## src/rtl/swa_pkg.sv

```systemverilog
// Shared definitions for the serial word adder.
// Contents: FSM state encoding and the byte width processed per cycle.
package swa_pkg;

  localparam int unsigned BYTE_W = 8;

  typedef enum logic [1:0] {
    IDLE = 2'd0,
    RUN  = 2'd1,
    DONE = 2'd2
  } swa_state_e;

endpackage : swa_pkg

```

## src/rtl/conditional_sum_adder.sv

```systemverilog
// 8-bit conditional sum adder: every block is summed for both possible
// carry-ins and the real carry selects between them, doubling the block
// size at each of three levels (1 -> 2 -> 4 -> 8 bits).
// Ports:
//   x, y : operand bytes
//   c0   : carry-in
//   S    : 8-bit sum
//   c8   : carry-out
module conditional_sum_adder
  import swa_pkg::*;
(
  input  logic [BYTE_W-1:0] x,
  input  logic [BYTE_W-1:0] y,
  input  logic              c0,
  output logic [BYTE_W-1:0] S,
  output logic              c8
);

  // Level 0: single-bit blocks, sums/carries for carry-in 0 and 1.
  logic [7:0] sum_ci0_l0, sum_ci1_l0, cy_ci0_l0, cy_ci1_l0;
  // Level 1: 2-bit blocks.
  logic [7:0] sum_ci0_l1, sum_ci1_l1;
  logic [3:0] cy_ci0_l1, cy_ci1_l1;
  // Level 2: 4-bit blocks.
  logic [7:0] sum_ci0_l2, sum_ci1_l2;
  logic [1:0] cy_ci0_l2, cy_ci1_l2;
  // Level 3: whole byte.
  logic [7:0] sum_ci0_l3, sum_ci1_l3;
  logic       cy_ci0_l3, cy_ci1_l3;

  assign sum_ci0_l0 = x ^ y;
  assign sum_ci1_l0 = ~(x ^ y);
  assign cy_ci0_l0  = x & y;
  assign cy_ci1_l0  = x | y;

  // Merge pairs of 1-bit blocks; the lower block's carry picks the upper result.
  for (genvar k = 0; k < 4; k++) begin : g_lvl1
    assign sum_ci0_l1[2*k]   = sum_ci0_l0[2*k];
    assign sum_ci1_l1[2*k]   = sum_ci1_l0[2*k];
    assign sum_ci0_l1[2*k+1] = cy_ci0_l0[2*k] ? sum_ci1_l0[2*k+1] : sum_ci0_l0[2*k+1];
    assign sum_ci1_l1[2*k+1] = cy_ci1_l0[2*k] ? sum_ci1_l0[2*k+1] : sum_ci0_l0[2*k+1];
    assign cy_ci0_l1[k]      = cy_ci0_l0[2*k] ? cy_ci1_l0[2*k+1] : cy_ci0_l0[2*k+1];
    assign cy_ci1_l1[k]      = cy_ci1_l0[2*k] ? cy_ci1_l0[2*k+1] : cy_ci0_l0[2*k+1];
  end

  // Merge pairs of 2-bit blocks.
  for (genvar k = 0; k < 2; k++) begin : g_lvl2
    assign sum_ci0_l2[4*k +: 2]   = sum_ci0_l1[4*k +: 2];
    assign sum_ci1_l2[4*k +: 2]   = sum_ci1_l1[4*k +: 2];
    assign sum_ci0_l2[4*k+2 +: 2] = cy_ci0_l1[2*k] ? sum_ci1_l1[4*k+2 +: 2] : sum_ci0_l1[4*k+2 +: 2];
    assign sum_ci1_l2[4*k+2 +: 2] = cy_ci1_l1[2*k] ? sum_ci1_l1[4*k+2 +: 2] : sum_ci0_l1[4*k+2 +: 2];
    assign cy_ci0_l2[k]           = cy_ci0_l1[2*k] ? cy_ci1_l1[2*k+1] : cy_ci0_l1[2*k+1];
    assign cy_ci1_l2[k]           = cy_ci1_l1[2*k] ? cy_ci1_l1[2*k+1] : cy_ci0_l1[2*k+1];
  end

  // Merge the two nibbles.
  assign sum_ci0_l3[3:0] = sum_ci0_l2[3:0];
  assign sum_ci1_l3[3:0] = sum_ci1_l2[3:0];
  assign sum_ci0_l3[7:4] = cy_ci0_l2[0] ? sum_ci1_l2[7:4] : sum_ci0_l2[7:4];
  assign sum_ci1_l3[7:4] = cy_ci1_l2[0] ? sum_ci1_l2[7:4] : sum_ci0_l2[7:4];
  assign cy_ci0_l3       = cy_ci0_l2[0] ? cy_ci1_l2[1] : cy_ci0_l2[1];
  assign cy_ci1_l3       = cy_ci1_l2[0] ? cy_ci1_l2[1] : cy_ci0_l2[1];

  // Real carry-in makes the final selection.
  assign S  = c0 ? sum_ci1_l3 : sum_ci0_l3;
  assign c8 = c0 ? cy_ci1_l3  : cy_ci0_l3;

endmodule : conditional_sum_adder

```

## src/rtl/serial_word_adder.sv

```systemverilog
// Byte-serial word adder: captures a, b and cin, then adds one byte per
// cycle through a single 8-bit conditional sum adder, LSB byte first.
// Result is presented with a valid/ready handshake.
// Optional feature: define SWA_SIGNED_OVERFLOW_EN to add the ovf output
// (signed two's-complement overflow of the whole word).
// Ports:
//   clk, rst             : clock, asynchronous active-high reset
//   in_valid / in_ready  : operand handshake (ready only in IDLE)
//   a, b, cin            : operands and carry-in, sampled on accept
//   out_valid / out_ready: result handshake (valid only in DONE)
//   sum, cout            : registered result and final carry
//   ovf                  : signed overflow (only with SWA_SIGNED_OVERFLOW_EN)
// NUM_BYTES legal range is 2..8.
module serial_word_adder
  import swa_pkg::*;
#(
  parameter int unsigned NUM_BYTES = 4
) (
  input  logic                        clk,
  input  logic                        rst,
  input  logic                        in_valid,
  output logic                        in_ready,
  input  logic [BYTE_W*NUM_BYTES-1:0] a,
  input  logic [BYTE_W*NUM_BYTES-1:0] b,
  input  logic                        cin,
  output logic                        out_valid,
  input  logic                        out_ready,
  output logic [BYTE_W*NUM_BYTES-1:0] sum,
  output logic                        cout
`ifdef SWA_SIGNED_OVERFLOW_EN
  ,
  output logic                        ovf
`endif
);

  localparam int unsigned WORD_W   = BYTE_W * NUM_BYTES;
  localparam int unsigned IDX_W    = $clog2(NUM_BYTES);
  localparam int unsigned LAST_IDX = NUM_BYTES - 1;

  swa_state_e        state_q, state_d;
  logic [IDX_W-1:0]  idx_q, idx_d;
  logic              carry_q, carry_d;
  logic [WORD_W-1:0] a_q, a_d;
  logic [WORD_W-1:0] b_q, b_d;
  logic [WORD_W-1:0] sum_q, sum_d;
  logic              cout_q, cout_d;
  logic              in_ready_q, in_ready_d;
  logic              out_valid_q, out_valid_d;
`ifdef SWA_SIGNED_OVERFLOW_EN
  logic              ovf_q, ovf_d;
`endif

  logic [BYTE_W-1:0] a_byte, b_byte, add_s;
  logic              add_c;

  // Current byte lane of the captured operands.
  assign a_byte = a_q[idx_q*BYTE_W +: BYTE_W];
  assign b_byte = b_q[idx_q*BYTE_W +: BYTE_W];

  conditional_sum_adder u_csa (
    .x  (a_byte),
    .y  (b_byte),
    .c0 (carry_q),
    .S  (add_s),
    .c8 (add_c)
  );

  // Next-state and datapath update.
  always_comb begin
    state_d = state_q;
    idx_d   = idx_q;
    carry_d = carry_q;
    a_d     = a_q;
    b_d     = b_q;
    sum_d   = sum_q;
    cout_d  = cout_q;
`ifdef SWA_SIGNED_OVERFLOW_EN
    ovf_d   = ovf_q;
`endif

    unique case (state_q)
      IDLE: begin
        if (in_valid) begin
          a_d     = a;
          b_d     = b;
          carry_d = cin;
          idx_d   = '0;
          state_d = RUN;
        end
      end
      RUN: begin
        sum_d[idx_q*BYTE_W +: BYTE_W] = add_s;
        carry_d = add_c;
        idx_d   = idx_q + IDX_W'(1);
        if (idx_q == IDX_W'(LAST_IDX)) begin
          cout_d  = add_c;
`ifdef SWA_SIGNED_OVERFLOW_EN
          // add_s[MSB] is the word sign bit on the last byte.
          ovf_d   = (a_q[WORD_W-1] == b_q[WORD_W-1]) &&
                    (add_s[BYTE_W-1] != a_q[WORD_W-1]);
`endif
          state_d = DONE;
        end
      end
      DONE: begin
        // No re-accept on this edge: IDLE is entered first.
        if (out_ready) begin
          state_d = IDLE;
        end
      end
      default: state_d = IDLE;
    endcase

    in_ready_d  = (state_d == IDLE);
    out_valid_d = (state_d == DONE);
  end

  // State and datapath registers.
  always_ff @(posedge clk or posedge rst) begin
    if (rst) begin
      state_q     <= IDLE;
      idx_q       <= '0;
      carry_q     <= 1'b0;
      a_q         <= '0;
      b_q         <= '0;
      sum_q       <= '0;
      cout_q      <= 1'b0;
      in_ready_q  <= 1'b1;
      out_valid_q <= 1'b0;
`ifdef SWA_SIGNED_OVERFLOW_EN
      ovf_q       <= 1'b0;
`endif
    end else begin
      state_q     <= state_d;
      idx_q       <= idx_d;
      carry_q     <= carry_d;
      a_q         <= a_d;
      b_q         <= b_d;
      sum_q       <= sum_d;
      cout_q      <= cout_d;
      in_ready_q  <= in_ready_d;
      out_valid_q <= out_valid_d;
`ifdef SWA_SIGNED_OVERFLOW_EN
      ovf_q       <= ovf_d;
`endif
    end
  end

  assign in_ready  = in_ready_q;
  assign out_valid = out_valid_q;
  assign sum       = sum_q;
  assign cout      = cout_q;
`ifdef SWA_SIGNED_OVERFLOW_EN
  assign ovf       = ovf_q;
`endif

endmodule : serial_word_adder

```

## config.mk

```make
export PLATFORM = asap7
export DESIGN_NAME = serial_word_adder
export DESIGN_NICKNAME = d
export VERILOG_FILES = /design/src/rtl/swa_pkg.sv /design/src/rtl/conditional_sum_adder.sv /design/src/rtl/serial_word_adder.sv
export SDC_FILE = /design/constraint.sdc
export NUM_CORES = 1
export LEC_CHECK = 0
export ABC_AREA = 1
export ABC_CLOCK_PERIOD_IN_PS = 550
export BUFFER_PORTS_ARGS = -buffer_cell BUFx2_ASAP7_75t_R
export CAP_MARGIN = 25
export CORE_MARGIN = 1.5
export CORE_UTILIZATION = 53
export CORNER = TC
export CTS_BUF_LIST = BUFx8_ASAP7_75t_R
export DETAILED_ROUTE_END_ITERATION = 16
export PLACE_DENSITY = 0.76
export RECOVER_POWER = 25
export SLEW_MARGIN = 20
export SYNTH_ARGS = -nofsm -noshare
export SYNTH_HDL_FRONTEND = slang
export SYNTH_SLANG_ARGS = --single-unit
```

## constraint.sdc

```tcl
# times in ps, capacitances in fF
create_clock -name clk -period 550 [get_ports clk]
set_input_delay 110 -clock clk [delete_from_list [all_inputs] [get_ports clk]]
set_output_delay 110 -clock clk [all_outputs]
set_load 10 [all_outputs]
```

Word-level counts from Yosys, hierarchy flattened
Index checks and enable logic that the tools add are counted.

Bits in registers: 104. Input bits: 69. Output and inout port bits: 35. Word-level logic and storage cells: 69.

Add/subtract/negate cells: 2. Equality and inequality tests: 5. Shift-type cells: 4. Muxes and demuxes: 39. Bitwise operators: 4. Reductions and logical operators: 6.

Operators by type and width (number): indexed part select 32 x 6 -> 8 bit (2); negation 5 -> 34 bit (1); variable shift 8 x 34 -> 32 bit (first input constant) (1); indexed part select 8 x 34 -> 32 bit (1); bitwise mux 32 bit (1); 2-to-1 mux 1 bit (24); 2-to-1 mux 2 bit (8); AND 8 bit (1); 2-to-1 mux 4 bit (2); 2-to-1 mux 8 bit (1); NOT 8 bit (1); OR 8 bit (1); bitwise XOR 8 bit (1); equality test 2 bit (second input constant) (3); case mux 2 bit (3 select lines) (1); AND reduction 2 bit (3); logical NOT 2 bit (2); case mux 2 bit (2 select lines) (1); adder 2 x 1 -> 2 bit (second input constant) (1); equality test 2 x 1 -> 1 bit (second input constant) (1); inequality test 2 bit (second input constant) (1); case mux 1 bit (2 select lines) (1); nonzero test 2 bit (1).

Logic depth before layout (Yosys ltp)
Gate-level depths: netlist of the first run.

Word-level depth: 9. Gate-level depth with buffers: 14. Gate-level depth less buffers: 13.

By module
A second synthesis of the first run with hierarchy kept.

Cells, all modules: 702. Area, all modules: 106.201 um2.

By module, submodules not included: serial_word_adder (times used 1, cells an instance 586, area an instance 94.712 um2); conditional_sum_adder (times used 1, cells an instance 116, area an instance 11.489 um2).

Least setup slack after synthesis of the first run
OpenSTA, ideal clock, no wires.

Path kind: register to register. From: register idx_q[0]. To: register sum_q[14], in the netlist sum[14]. Library setup time: 26.6 ps. Arrival: 342.5 ps. Data required time: 523.4 ps. Setup slack: 180.9 ps. Cell stages (with the launch flop): 12. Period minus slack after synthesis: 369.1 ps. Path through: DFFASRHQNx1 BUFx3 BUFx3 NAND2x1 AOI21x1 NOR2x1 NAND2x1 OAI21x1 XNOR2x2 AOI21x1 NOR2x2 AOI21x1.

Word-level cells in the longest chain between the ends: 9. Elaborated cells on any way between the ends: 33. Those cells by class: add/sub: 1; shift: 4; mux: 24; bitwise: 4.

RTL lines: start, declared (RTL line serial_word_adder.sv:41) `logic [IDX_W-1:0] idx_q, idx_d;`; start signal, assigned (RTL line serial_word_adder.sv:135) `idx_q <= idx_d;`; indexed part select 32 x 6 -> 8 bit (on tied branches) (RTL line serial_word_adder.sv:57, serial_word_adder.sv:58); bitwise XOR 8 bit (RTL line conditional_sum_adder.sv:31, conditional_sum_adder.sv:32); NOT 8 bit (RTL line conditional_sum_adder.sv:32) `assign sum_ci1_l0 = ~(x ^ y);`; 2-to-1 mux 1 bit (on tied branches) (RTL line conditional_sum_adder.sv:40, conditional_sum_adder.sv:41); 2-to-1 mux 2 bit (on tied branches) (RTL line conditional_sum_adder.sv:50, conditional_sum_adder.sv:51); 2-to-1 mux 4 bit (on tied branches) (RTL line conditional_sum_adder.sv:59, conditional_sum_adder.sv:60); 2-to-1 mux 8 bit (RTL line conditional_sum_adder.sv:65) `assign S = c0 ? sum_ci1_l3 : sum_ci0_l3;`; indexed part select 8 x 34 -> 32 bit (RTL line serial_word_adder.sv:92) `sum_d[idx_q*BYTE_W +: BYTE_W] = add_s;`; bitwise mux 32 bit * (RTL line serial_word_adder.sv:92); end signal, assigned (RTL line serial_word_adder.sv:139) `sum_q <= sum_d;`; end, declared (RTL line serial_word_adder.sv:45) `logic [WORD_W-1:0] sum_q, sum_d;`.

Every way passes the cells marked *; elsewhere a longest branch is shown, timed or not. A chain may end at the register's enable or synchronous reset.

Final worst setup path of the first run
From: register idx_q[0]. To: register sum_q[22], in the netlist sum[22].

Same word-level chain as after synthesis.

==> metrics.cfg, run 1 <==
[status]
outcome = complete, but fails checks
failed_checks = max-capacitance violations, max-slew violations

[place]
io_buffers = 103
place_congestion = 0.545
dpl.hpwl_mm = 1.29
place_ws_ps = 132
dp_cells = 918

[clock_network]
cts_tree = built
path_clk_slew_ps = 19
cts-hold-fix-buffers = 0
clockBufferDepth = 2
cts_made_buffers = 9
clock-sinks = 103
postCtsSetupRepairBufs = 0
insertion_delay_ps = 56
cts_max_level = 3
post_cts_resized = 0
clockRootBuffer = BUFx8

[setup_path]
r2r_slack_ps = 118
crit_fanout = 48
start_kind = flop
end_kind = flop
critPathArrivalTime_ps = 466
crit_required_ps = 584
critical_path_class = reg -> reg

[timing]
layout_setup_ws_ps = 118
max_freq_mhz = 2320
rsz0062_at_grt = no
post-route-period-util_pct = 78.5
skew_ps = 4.00
fin_crit_ps = 432
hold_violations = 0
setup_viol = 0
max-slew-margin-rel_pct = -37.4
worst_slew_pin_slew_ps = 440
slew_viol_final = 53
fin_setup_tns_ps = 0

[flow_run]
max_cap_viol_count = 1

[drt]
wirelength_mm = 1.63
drcViolationCount = 0
wl_per_cell_um = 1.75
drt-vias-per-instance = 6.15
vias = 5744
firstDrtPassIters = 4
ant_nets = 0
drt-initial-drc-count = 186

[final_layout]
multiInputGateArea_um2 = 42.0
synthToLayoutAreaGrowth_pct = 16.4
final_cell_mix = 180 x NOR2x1, 105 x BUFx2, 103 x DFFASRHQNx1, 103 x TIEHIx1, 75 x AO21x1
antenna_cells = 0
regArea_um2 = 39.0
layout_commonest_cell = NOR2x1
instances_no_fill = 934
nNetsFinal = 905
layout-drive-gt1-share_pct = 20.0
fillers = 878

[floorplan]
die_y_um = 15.9
die_area_um2 = 252
start_util_pct = 54.0
ios = 104
coreArea_um2 = 163
die_width_um = 15.9
rows = 47

[yosys]
syn-instance-count = 645
ys_warn_count = 1
yosysSeqAreaShare_pct = 44.3
synth.distinct_cells = 29
ys_ff_latch = 103
synth_area_um2 = 88.1
avgSynthCellArea_um2 = 0.137

[grt]
grt_pass1_vias = 5474
overflow = 0
grt_pass1_wl_mm = 2.66
track_usage_pct = 8.16
grt_max_degree = 68

[worst_hold_path]
hp-class = reg -> reg

-- cells by family after synthesis --
| family | count (synthesis) | synth area share [%] |
|---|---|---|
| and+or+nand+nor | 248 | 25.4 |
| AOI/OAI and AO/OA | 172 | 20.3 |
| buffers and inverters | 110 | 7.86 |
| DFF | 103 | 44.3 |
| xor gates and xnor gates | 10 | 1.82 |
| adders and majority gates | 1 | 0.232 |
| other | 1 | 0.0497 |
-- cell type report --
| type | count | share of cell area (%) |
|---|---|---|
| Multi-Input combinational cell | 431 | 41.0 |
| Sequential cell | 103 | 38.1 |
| Timing Repair Buffer | 112 | 8.23 |
| Tie cell | 103 | 4.39 |
| Inverter | 75 | 3.33 |
| Tap cell | 94 | 2.67 |
| Clock buffer | 9 | 1.54 |
| Clock inverter | 7 | 0.754 |
-- through the flow --
stage	hold slack (ps)	cell area (um2)	util, %
2_1_floorplan	66.7	92.5	-
3_3_place_gp	69.8	100	61.5
3_5_place_dp	70.1	100	61.5
4_1_cts	69.7	103	62.9
5_1_grt	69.3	103	62.9
6_report	68.9	103	62.9
-- metal layers --
| layer | up-vias | wire length (um) | GRT usage (%) |
|---|---|---|---|
| M1 | 2284 | - | - |
| M2 | 3124 | 633 | 18.2 |
| M3 | 280 | 802 | 16.5 |
| M4 | 56 | 134 | 2.52 |
| M5 | 0 | 64 | 2.73 |
| M6 | 0 | 0 | 0 |
| M7 | - | 0 | 0 |
-- sequential cells by signal (all words and copies together), names as in the netlist --
signal / count
sum: 32
idx_q: 2
cout: 1
out_valid: 1
a_q: 32
b_q: 32
state_q: 1
carry_q: 1
in_ready: 1
-- Yosys cell counts (all sizes together) --
master / number / area share (%)
INV: 75 / 3.9
OAI22: 1 / 0.17
OR2: 5 / 0.50
DFFASRHQN: 103 / 44
FA: 1 / 0.23
AOI21: 51 / 6.8
AND3: 5 / 0.50
AO21: 75 / 7.5
AND2: 6 / 0.60
OA21: 4 / 0.46
XOR2: 8 / 1.5
XNOR2: 2 / 0.36
OAI21: 40 / 5.3
NAND2: 42 / 4.3
NOR3: 2 / 0.36
NOR2: 187 / 19
TIEHI: 1 / 0.050
OR3: 1 / 0.099
AOI22: 1 / 0.17
BUF: 35 / 4.0
-- worst max-delay path, stage by stage (launching register included) --
cell	delay (ps)
DFFASRHQNx1	73
BUFx6f	46
NOR2x1	33
OAI21x1	20
NAND2x1	17
NAND2x1	26
OAI21x1	31
INVx2	17
NOR2x1	21
NOR2x2	27
INVx2	17
AOI21x1	20
NOR2x2	19
AOI21x1	15
-- path summary, 6_finish.rpt --
check / end / cells past startpoint / startpoint
setup / recovery: sum[22] / 13 / idx_q[0]
hold / removal: sum[25] / 2 / sum[25]
setup reg to reg: sum[22] / 13 / idx_q[0]
hold reg to reg: sum[25] / 2 / sum[25]
max in group asynchronous: a_q[31] / 3 / rst
min in group asynchronous: b_q[27] / 2 / rst
Power of run 1 is left out: the tool's default activity adds up to more than one toggle a clock period on the data nets, which glitch-free logic cannot reach.
==> run 2, diff against run 1 <==
--- a/config.mk
+++ b/config.mk
@@ -6,7 +6,7 @@
 export NUM_CORES = 1
 export LEC_CHECK = 0
 export ABC_AREA = 1
-export ABC_CLOCK_PERIOD_IN_PS = 550
+export ABC_CLOCK_PERIOD_IN_PS = 350
 export BUFFER_PORTS_ARGS = -buffer_cell BUFx2_ASAP7_75t_R
 export CAP_MARGIN = 25
 export CORE_MARGIN = 1.5
@@ -14,7 +14,7 @@
 export CORNER = TC
 export CTS_BUF_LIST = BUFx8_ASAP7_75t_R
 export DETAILED_ROUTE_END_ITERATION = 16
-export PLACE_DENSITY = 0.76
+export PLACE_DENSITY = 0.79
 export RECOVER_POWER = 25
 export SLEW_MARGIN = 20
 export SYNTH_ARGS = -nofsm -noshare
==> constraint.sdc (replaced) <==
# times in ps, capacitances in fF
create_clock -name clk -period 350 [get_ports clk]
set_input_delay 70 -clock clk [delete_from_list [all_inputs] [get_ports clk]]
set_output_delay 70 -clock clk [all_outputs]
set_load 10 [all_outputs]
==> run 2 against run 1 <==
Effect of this change: the flow finishes with violations (max-slew violations, negative setup slack); die area is the same; count of clock-buffer cells in the layout unchanged; worst setup slack lost 140 ps; cell count up 6.2%; fmax increased by 15%; register-to-register slack worse by 140 ps; core utilization up 4.0 points; critical path depth is 1 higher; wire length rose by 6.9%; clock skew rose by 0.60 ps; highest routed layer unchanged; first-iteration DRC count is 14% lower; global-route usage increased by 0.63 points.
==> metrics.cfg, run 2 (synthesis results as in run 1) <==
[clock_network]
cts-hold-fix-buffers = 0
clockBufferDepth = 2
cts_max_level = 3
path_clk_slew_ps = 20
cts_tree = built
clock-sinks = 103
clockRootBuffer = BUFx8
cts_made_buffers = 9
insertion_delay_ps = 57

[timing]
post-route-period-util_pct = 107
layout_setup_ws_ps = -24.9
max-slew-margin-rel_pct = -25.0
skew_ps = 4.60
worst_slew_pin_slew_ps = 400
setup_viol = 26
max_freq_mhz = 2670
slew_viol_final = 45
rsz0062_at_grt = yes
hold_ws_ps = 31.9
hold_violations = 0
fin_crit_ps = 375

[floorplan]
die_y_um = 15.9
ios = 104
start_util_pct = 54.0
die_width_um = 15.9
die_area_um2 = 252
coreArea_um2 = 163
rows = 47

[setup_path]
path_delay_family = simple AND/OR/NAND/NOR gates
crit_required_ps = 387
critPathArrivalTime_ps = 412
end_kind = flop
slowest_delay_ps = 60
critical_path_class = reg -> reg
start_kind = flop
path_buf_inv = 4
r2r.worst_path.cells = 14
critPathSlowestCell = DFFASRHQNx1
cp.depth = 14
crit_chain = BUFx6f > INVx8 > BUFx3 > NOR2x1 > OAI21x1 > NAND2x1 > NOR2x1 > AOI21x1 > NOR2x2 > NOR2x2 > INVx3 > AOI21x1 > NOR2x2 > AOI21x1
crit_fanout = 6

[place]
dpl.hpwl_mm = 1.36
place_congestion = 0.553
io_buffers = 103

[drt]
drcViolationCount = 0
dr_wl_m3_um = 877
wl_m2_um = 630
wl_per_cell_um = 1.76
firstDrtPassIters = 4
ant_nets = 0
wirelength_mm = 1.75
wl_m4_um = 161
drt-initial-drc-count = 160
vias = 6041
drt-vias-per-instance = 6.09

[final_layout]
layout_commonest_cell = NOR2x1
layout-drive-gt1-share_pct = 26.2
nNetsFinal = 964
synthToLayoutAreaGrowth_pct = 23.9
final_cell_mix = 174 x NOR2x1, 104 x BUFx2, 103 x DFFASRHQNx1, 103 x TIEHIx1, 74 x AO21x1
antenna_cells = 0

[status]
outcome = complete, but fails checks
failed_checks = max-slew violations, negative setup slack

[worst_hold_path]
hp-class = in -> reg
min_path_cells = 2

[grt]
track_usage_pct = 8.78
overflow = 0
grt_pass1_vias = 5952
grt_pass1_wl_mm = 2.85
grt_max_degree = 70

[flow_run]
max_cap_viol_count = 0

## run 2: final cells by class
type / count / area [um2]
fill: 876 / 54.0
multi-input combinational: 431 / 42.5
sequential: 103 / 39.0
timing repair buffer: 170 / 14.7
tie: 103 / 4.51
inverter: 75 / 3.50
tap: 94 / 2.74
clock buffer: 9 / 1.57
clock inverter: 6 / 0.452
timing repair inverter: 1 / 0.117
## run 2: worst paths after layout
check / startpoint / to / slack (ps)
hold reg to reg: sum[12] / sum[12] / 70
setup / recovery: idx_q[0] / sum[6] / -25
min in group asynchronous: rst / b_q[21] / 114
hold / removal: b[3] / b_q[3] / 32
max in group asynchronous: rst / b_q[6] / 74
setup reg to reg: idx_q[0] / sum[6] / -25
## run 2: timing repair
item,4_1_cts,5_1_grt
pin swaps,34,14
setup buffers,17,1
setup endpoints to repair,30,30
gates cloned,4,0
gates resized for setup,28,1
## run 2: routing by layer
| layer | part of all wire (%) | up-vias | track usage [%] |
|---|---|---|---|
| M7 | 0 | - | 0 |
| M6 | 0 | 0 | 0 |
| M5 | 4.4 | 0 | 3.19 |
| M4 | 9.2 | 64 | 2.52 |
| M3 | 50 | 329 | 18.3 |
| M2 | 36 | 3247 | 18.9 |
| M1 | - | 2401 | - |
## run 2: stage by stage
stage	area, um2	setup TNS, ps	setup WS [ps]	util, %	cells
after floorplan	92.7	-311	-19.0	-	747
after global placement	104	-688	-42.2	63.7	955
after detailed placement	104	-905	-51.3	63.7	955
after CTS	109	-368	-19.2	66.9	991
after global routing	109	-797	-34.0	66.9	992
final	109	-503	-24.9	66.9	992
Power of run 2 is left out for the same reason.
==> run 3, diff against run 2 <==
--- a/config.mk
+++ b/config.mk
@@ -14,9 +14,11 @@
 export CORNER = TC
 export CTS_BUF_LIST = BUFx8_ASAP7_75t_R
 export DETAILED_ROUTE_END_ITERATION = 16
-export PLACE_DENSITY = 0.79
+export PLACE_DENSITY = 0.78
 export RECOVER_POWER = 25
 export SLEW_MARGIN = 20
 export SYNTH_ARGS = -nofsm -noshare
 export SYNTH_HDL_FRONTEND = slang
+export SYNTH_HIERARCHICAL = 1
+export SYNTH_MINIMUM_KEEP_SIZE = 0
 export SYNTH_SLANG_ARGS = --single-unit
==> run 3 against run 2 <==
Effect of this change: die area grew 17%; sequential cell count is the same; worst setup slack lost 0.75 ps; global-route usage shrank 0.81 points; via count grew 6.3%; register-to-register slack is essentially flat; largest cell class unchanged; synthesized cell count grew 8.8%; critical endpoint is now sum[18]; the flow finishes with violations (negative setup slack); core utilization shrank 2.0 points; wire length grew 8.2%.
==> metrics.cfg, run 3 <==
[floorplan]
start_util_pct = 54.7
die_y_um = 17.2
die_width_um = 17.2
ios = 104
die_area_um2 = 294
rows = 51
coreArea_um2 = 194

[yosys]
synth.distinct_cells = 27
synth_area_um2 = 106
synth_top_cells_by_count = 116 x OAI21x1, 109 x NOR2x2, 103 x DFFASRHQNx1, 99 x NOR2x1, 60 x INVx1
ys_ff_latch = 103
synth_most_common_cell = OAI21x1
synth_ff_type = DFFASRHQNx1
yosysSeqAreaShare_pct = 36.8
syn-instance-count = 702
ys_top_cells_by_area = DFFASRHQNx1 37%, NOR2x2 15%, OAI21x1 13%
avgSynthCellArea_um2 = 0.151
ys_warn_count = 33
ys_async_sr_fraction_pct = 100
yosysTopAreaCell = DFFASRHQNx1
yosysTopAreaCellShare_pct = 36.8

[timing]
setup_viol = 26
skew_ps = 4.67
post-route-period-util_pct = 107
max-slew-margin-rel_pct = 3.48
fin_crit_ps = 376
max_freq_mhz = 2660
worst_slew_pin_slew_ps = 309
rsz0062_at_grt = yes
hold_violations = 0
layout_setup_ws_ps = -25.7
fin_setup_tns_ps = -545
slew_viol_final = 0

[final_layout]
regArea_um2 = 39.0
layout-drive-gt1-share_pct = 43.7
instances_no_fill = 1052
layout_commonest_cell = NOR2x2
nNetsFinal = 1014
antenna_cells = 0
synthToLayoutAreaGrowth_pct = 18.6
fillers = 975
final_cell_mix = 118 x NOR2x2, 116 x OAI21x1, 104 x BUFx2
multiInputGateArea_um2 = 59.1

[clock_network]
clock-sinks = 103
cts_made_buffers = 9
cts-hold-fix-buffers = 0
cts_max_level = 3
cts_tree = built
clockRootBuffer = BUFx8
clockBufferDepth = 2
path_clk_slew_ps = 21
insertion_delay_ps = 58

[drt]
wl_per_cell_um = 1.80
vias = 6420
drcViolationCount = 0
wirelength_mm = 1.89
drt-vias-per-instance = 6.10
ant_nets = 0
drt-initial-drc-count = 127
firstDrtPassIters = 3

[setup_path]
critical_path_class = reg -> reg
r2r_slack_ps = -26
start_kind = flop
cp.depth = 12
crit_fanout = 16
path_delay_family = compound AO/OA/AOI/OAI gates
slowest_delay_ps = 68
critPathSlowestCell = DFFASRHQNx1
crit_chain = BUFx3 > BUFx10 > NOR2x1 > OAI21x1 > NAND2x1 > NOR2x1 > AOI21x1 > NOR2x1 > AO21x2 > XOR2x2 > INVx2 > OAI21x1
critPathArrivalTime_ps = 415
r2r-end = sum[18]
end_kind = flop
crit_end = sum[18]
r2r.worst_path.cells = 12
worst_path_most_repeated_cell = NOR2x1
crit_required_ps = 390
path_buf_inv = 3
startpoint = idx_q[0]
r2r_start = idx_q[0]

[place]
place_congestion = 0.537
io_buffers = 103
dp_cells = 1021
dpl.hpwl_mm = 1.48

[flow_run]
max_cap_viol_count = 0

[grt]
track_usage_pct = 7.97
overflow = 0
grt_pass1_wl_mm = 3.10
grt_max_degree = 47
grt_pass1_vias = 6101

[status]
outcome = complete, but fails checks
failed_checks = negative setup slack

[worst_hold_path]
hp-class = in -> reg

## run 3: final cells by class
type                       instances  share of cell area (%)
clock buffer                       9                    1.25
clock inverter                     7                   0.764
inverter                          67                    2.64
multi-input combinational        497                    46.9
sequential                       103                    31.0
tap                              102                    2.36
tie                              103                    3.58
timing repair buffer             164                    11.5
## run 3: repair_timing
action / 4_1_cts / 5_1_grt
setup buffers: 6 / 6
gates resized for setup: 13 / 19
pin swaps: 7 / 29
setup endpoints to repair: 27 / 30
gates cloned: 2 / 1
## run 3: how the worst min path moves through the flow
stage	slack (ps)	to	depth (start not counted)	startpoint
after floorplan	68	carry_q	3	carry_q
after global placement	65	sum[8]	3	sum[8]
after detailed placement	65	sum[8]	3	sum[8]
after CTS	31	b_q[1]	3	b[1]
after global routing	30	b_q[25]	3	b[25]
final	33	b_q[1]	3	b[1]
## run 3: worst min-delay path, stage by stage
cell	delay, ps
BUFx2	15
NOR2x1	10
NOR2x1	10
## run 3: metal layers
layer / vias to the layer above / wire length [um] / track usage [%]
M7: - / 0 / 0
M3: 296 / 943 / 15.6
M2: 3513 / 753 / 18.9
M4: 75 / 124 / 1.97
M1: 2536 / - / -
M6: 0 / 0 / 0
M5: 0 / 70 / 2.48
## run 3: metrics by stage
| stage | cell area [um2] | utilization [%] | hold slack (ps) | worst slack, ps |
|---|---|---|---|---|
| after global placement | 121 | 62.1 | 64.9 | -23.7 |
| after CTS | 124 | 64.1 | 30.5 | -19.7 |
| final | 126 | 64.9 | 32.8 | -25.7 |
| after floorplan | 112 | - | 67.6 | -8.10 |
| after global routing | 126 | 64.9 | 30.2 | -36.0 |
| after detailed placement | 121 | 62.1 | 65.4 | -26.9 |
## run 3: logic make-up after synthesis
group,count (synthesis),synth area share (%)
AOI/OAI and AO/OA,143,15.5
xor gates and xnor gates,10,1.51
buffers and inverters,101,8.29
DFF,103,36.8
other,1,0.0412
and+or+nand+nor,344,37.9
Power of run 3 is left out for the same reason.
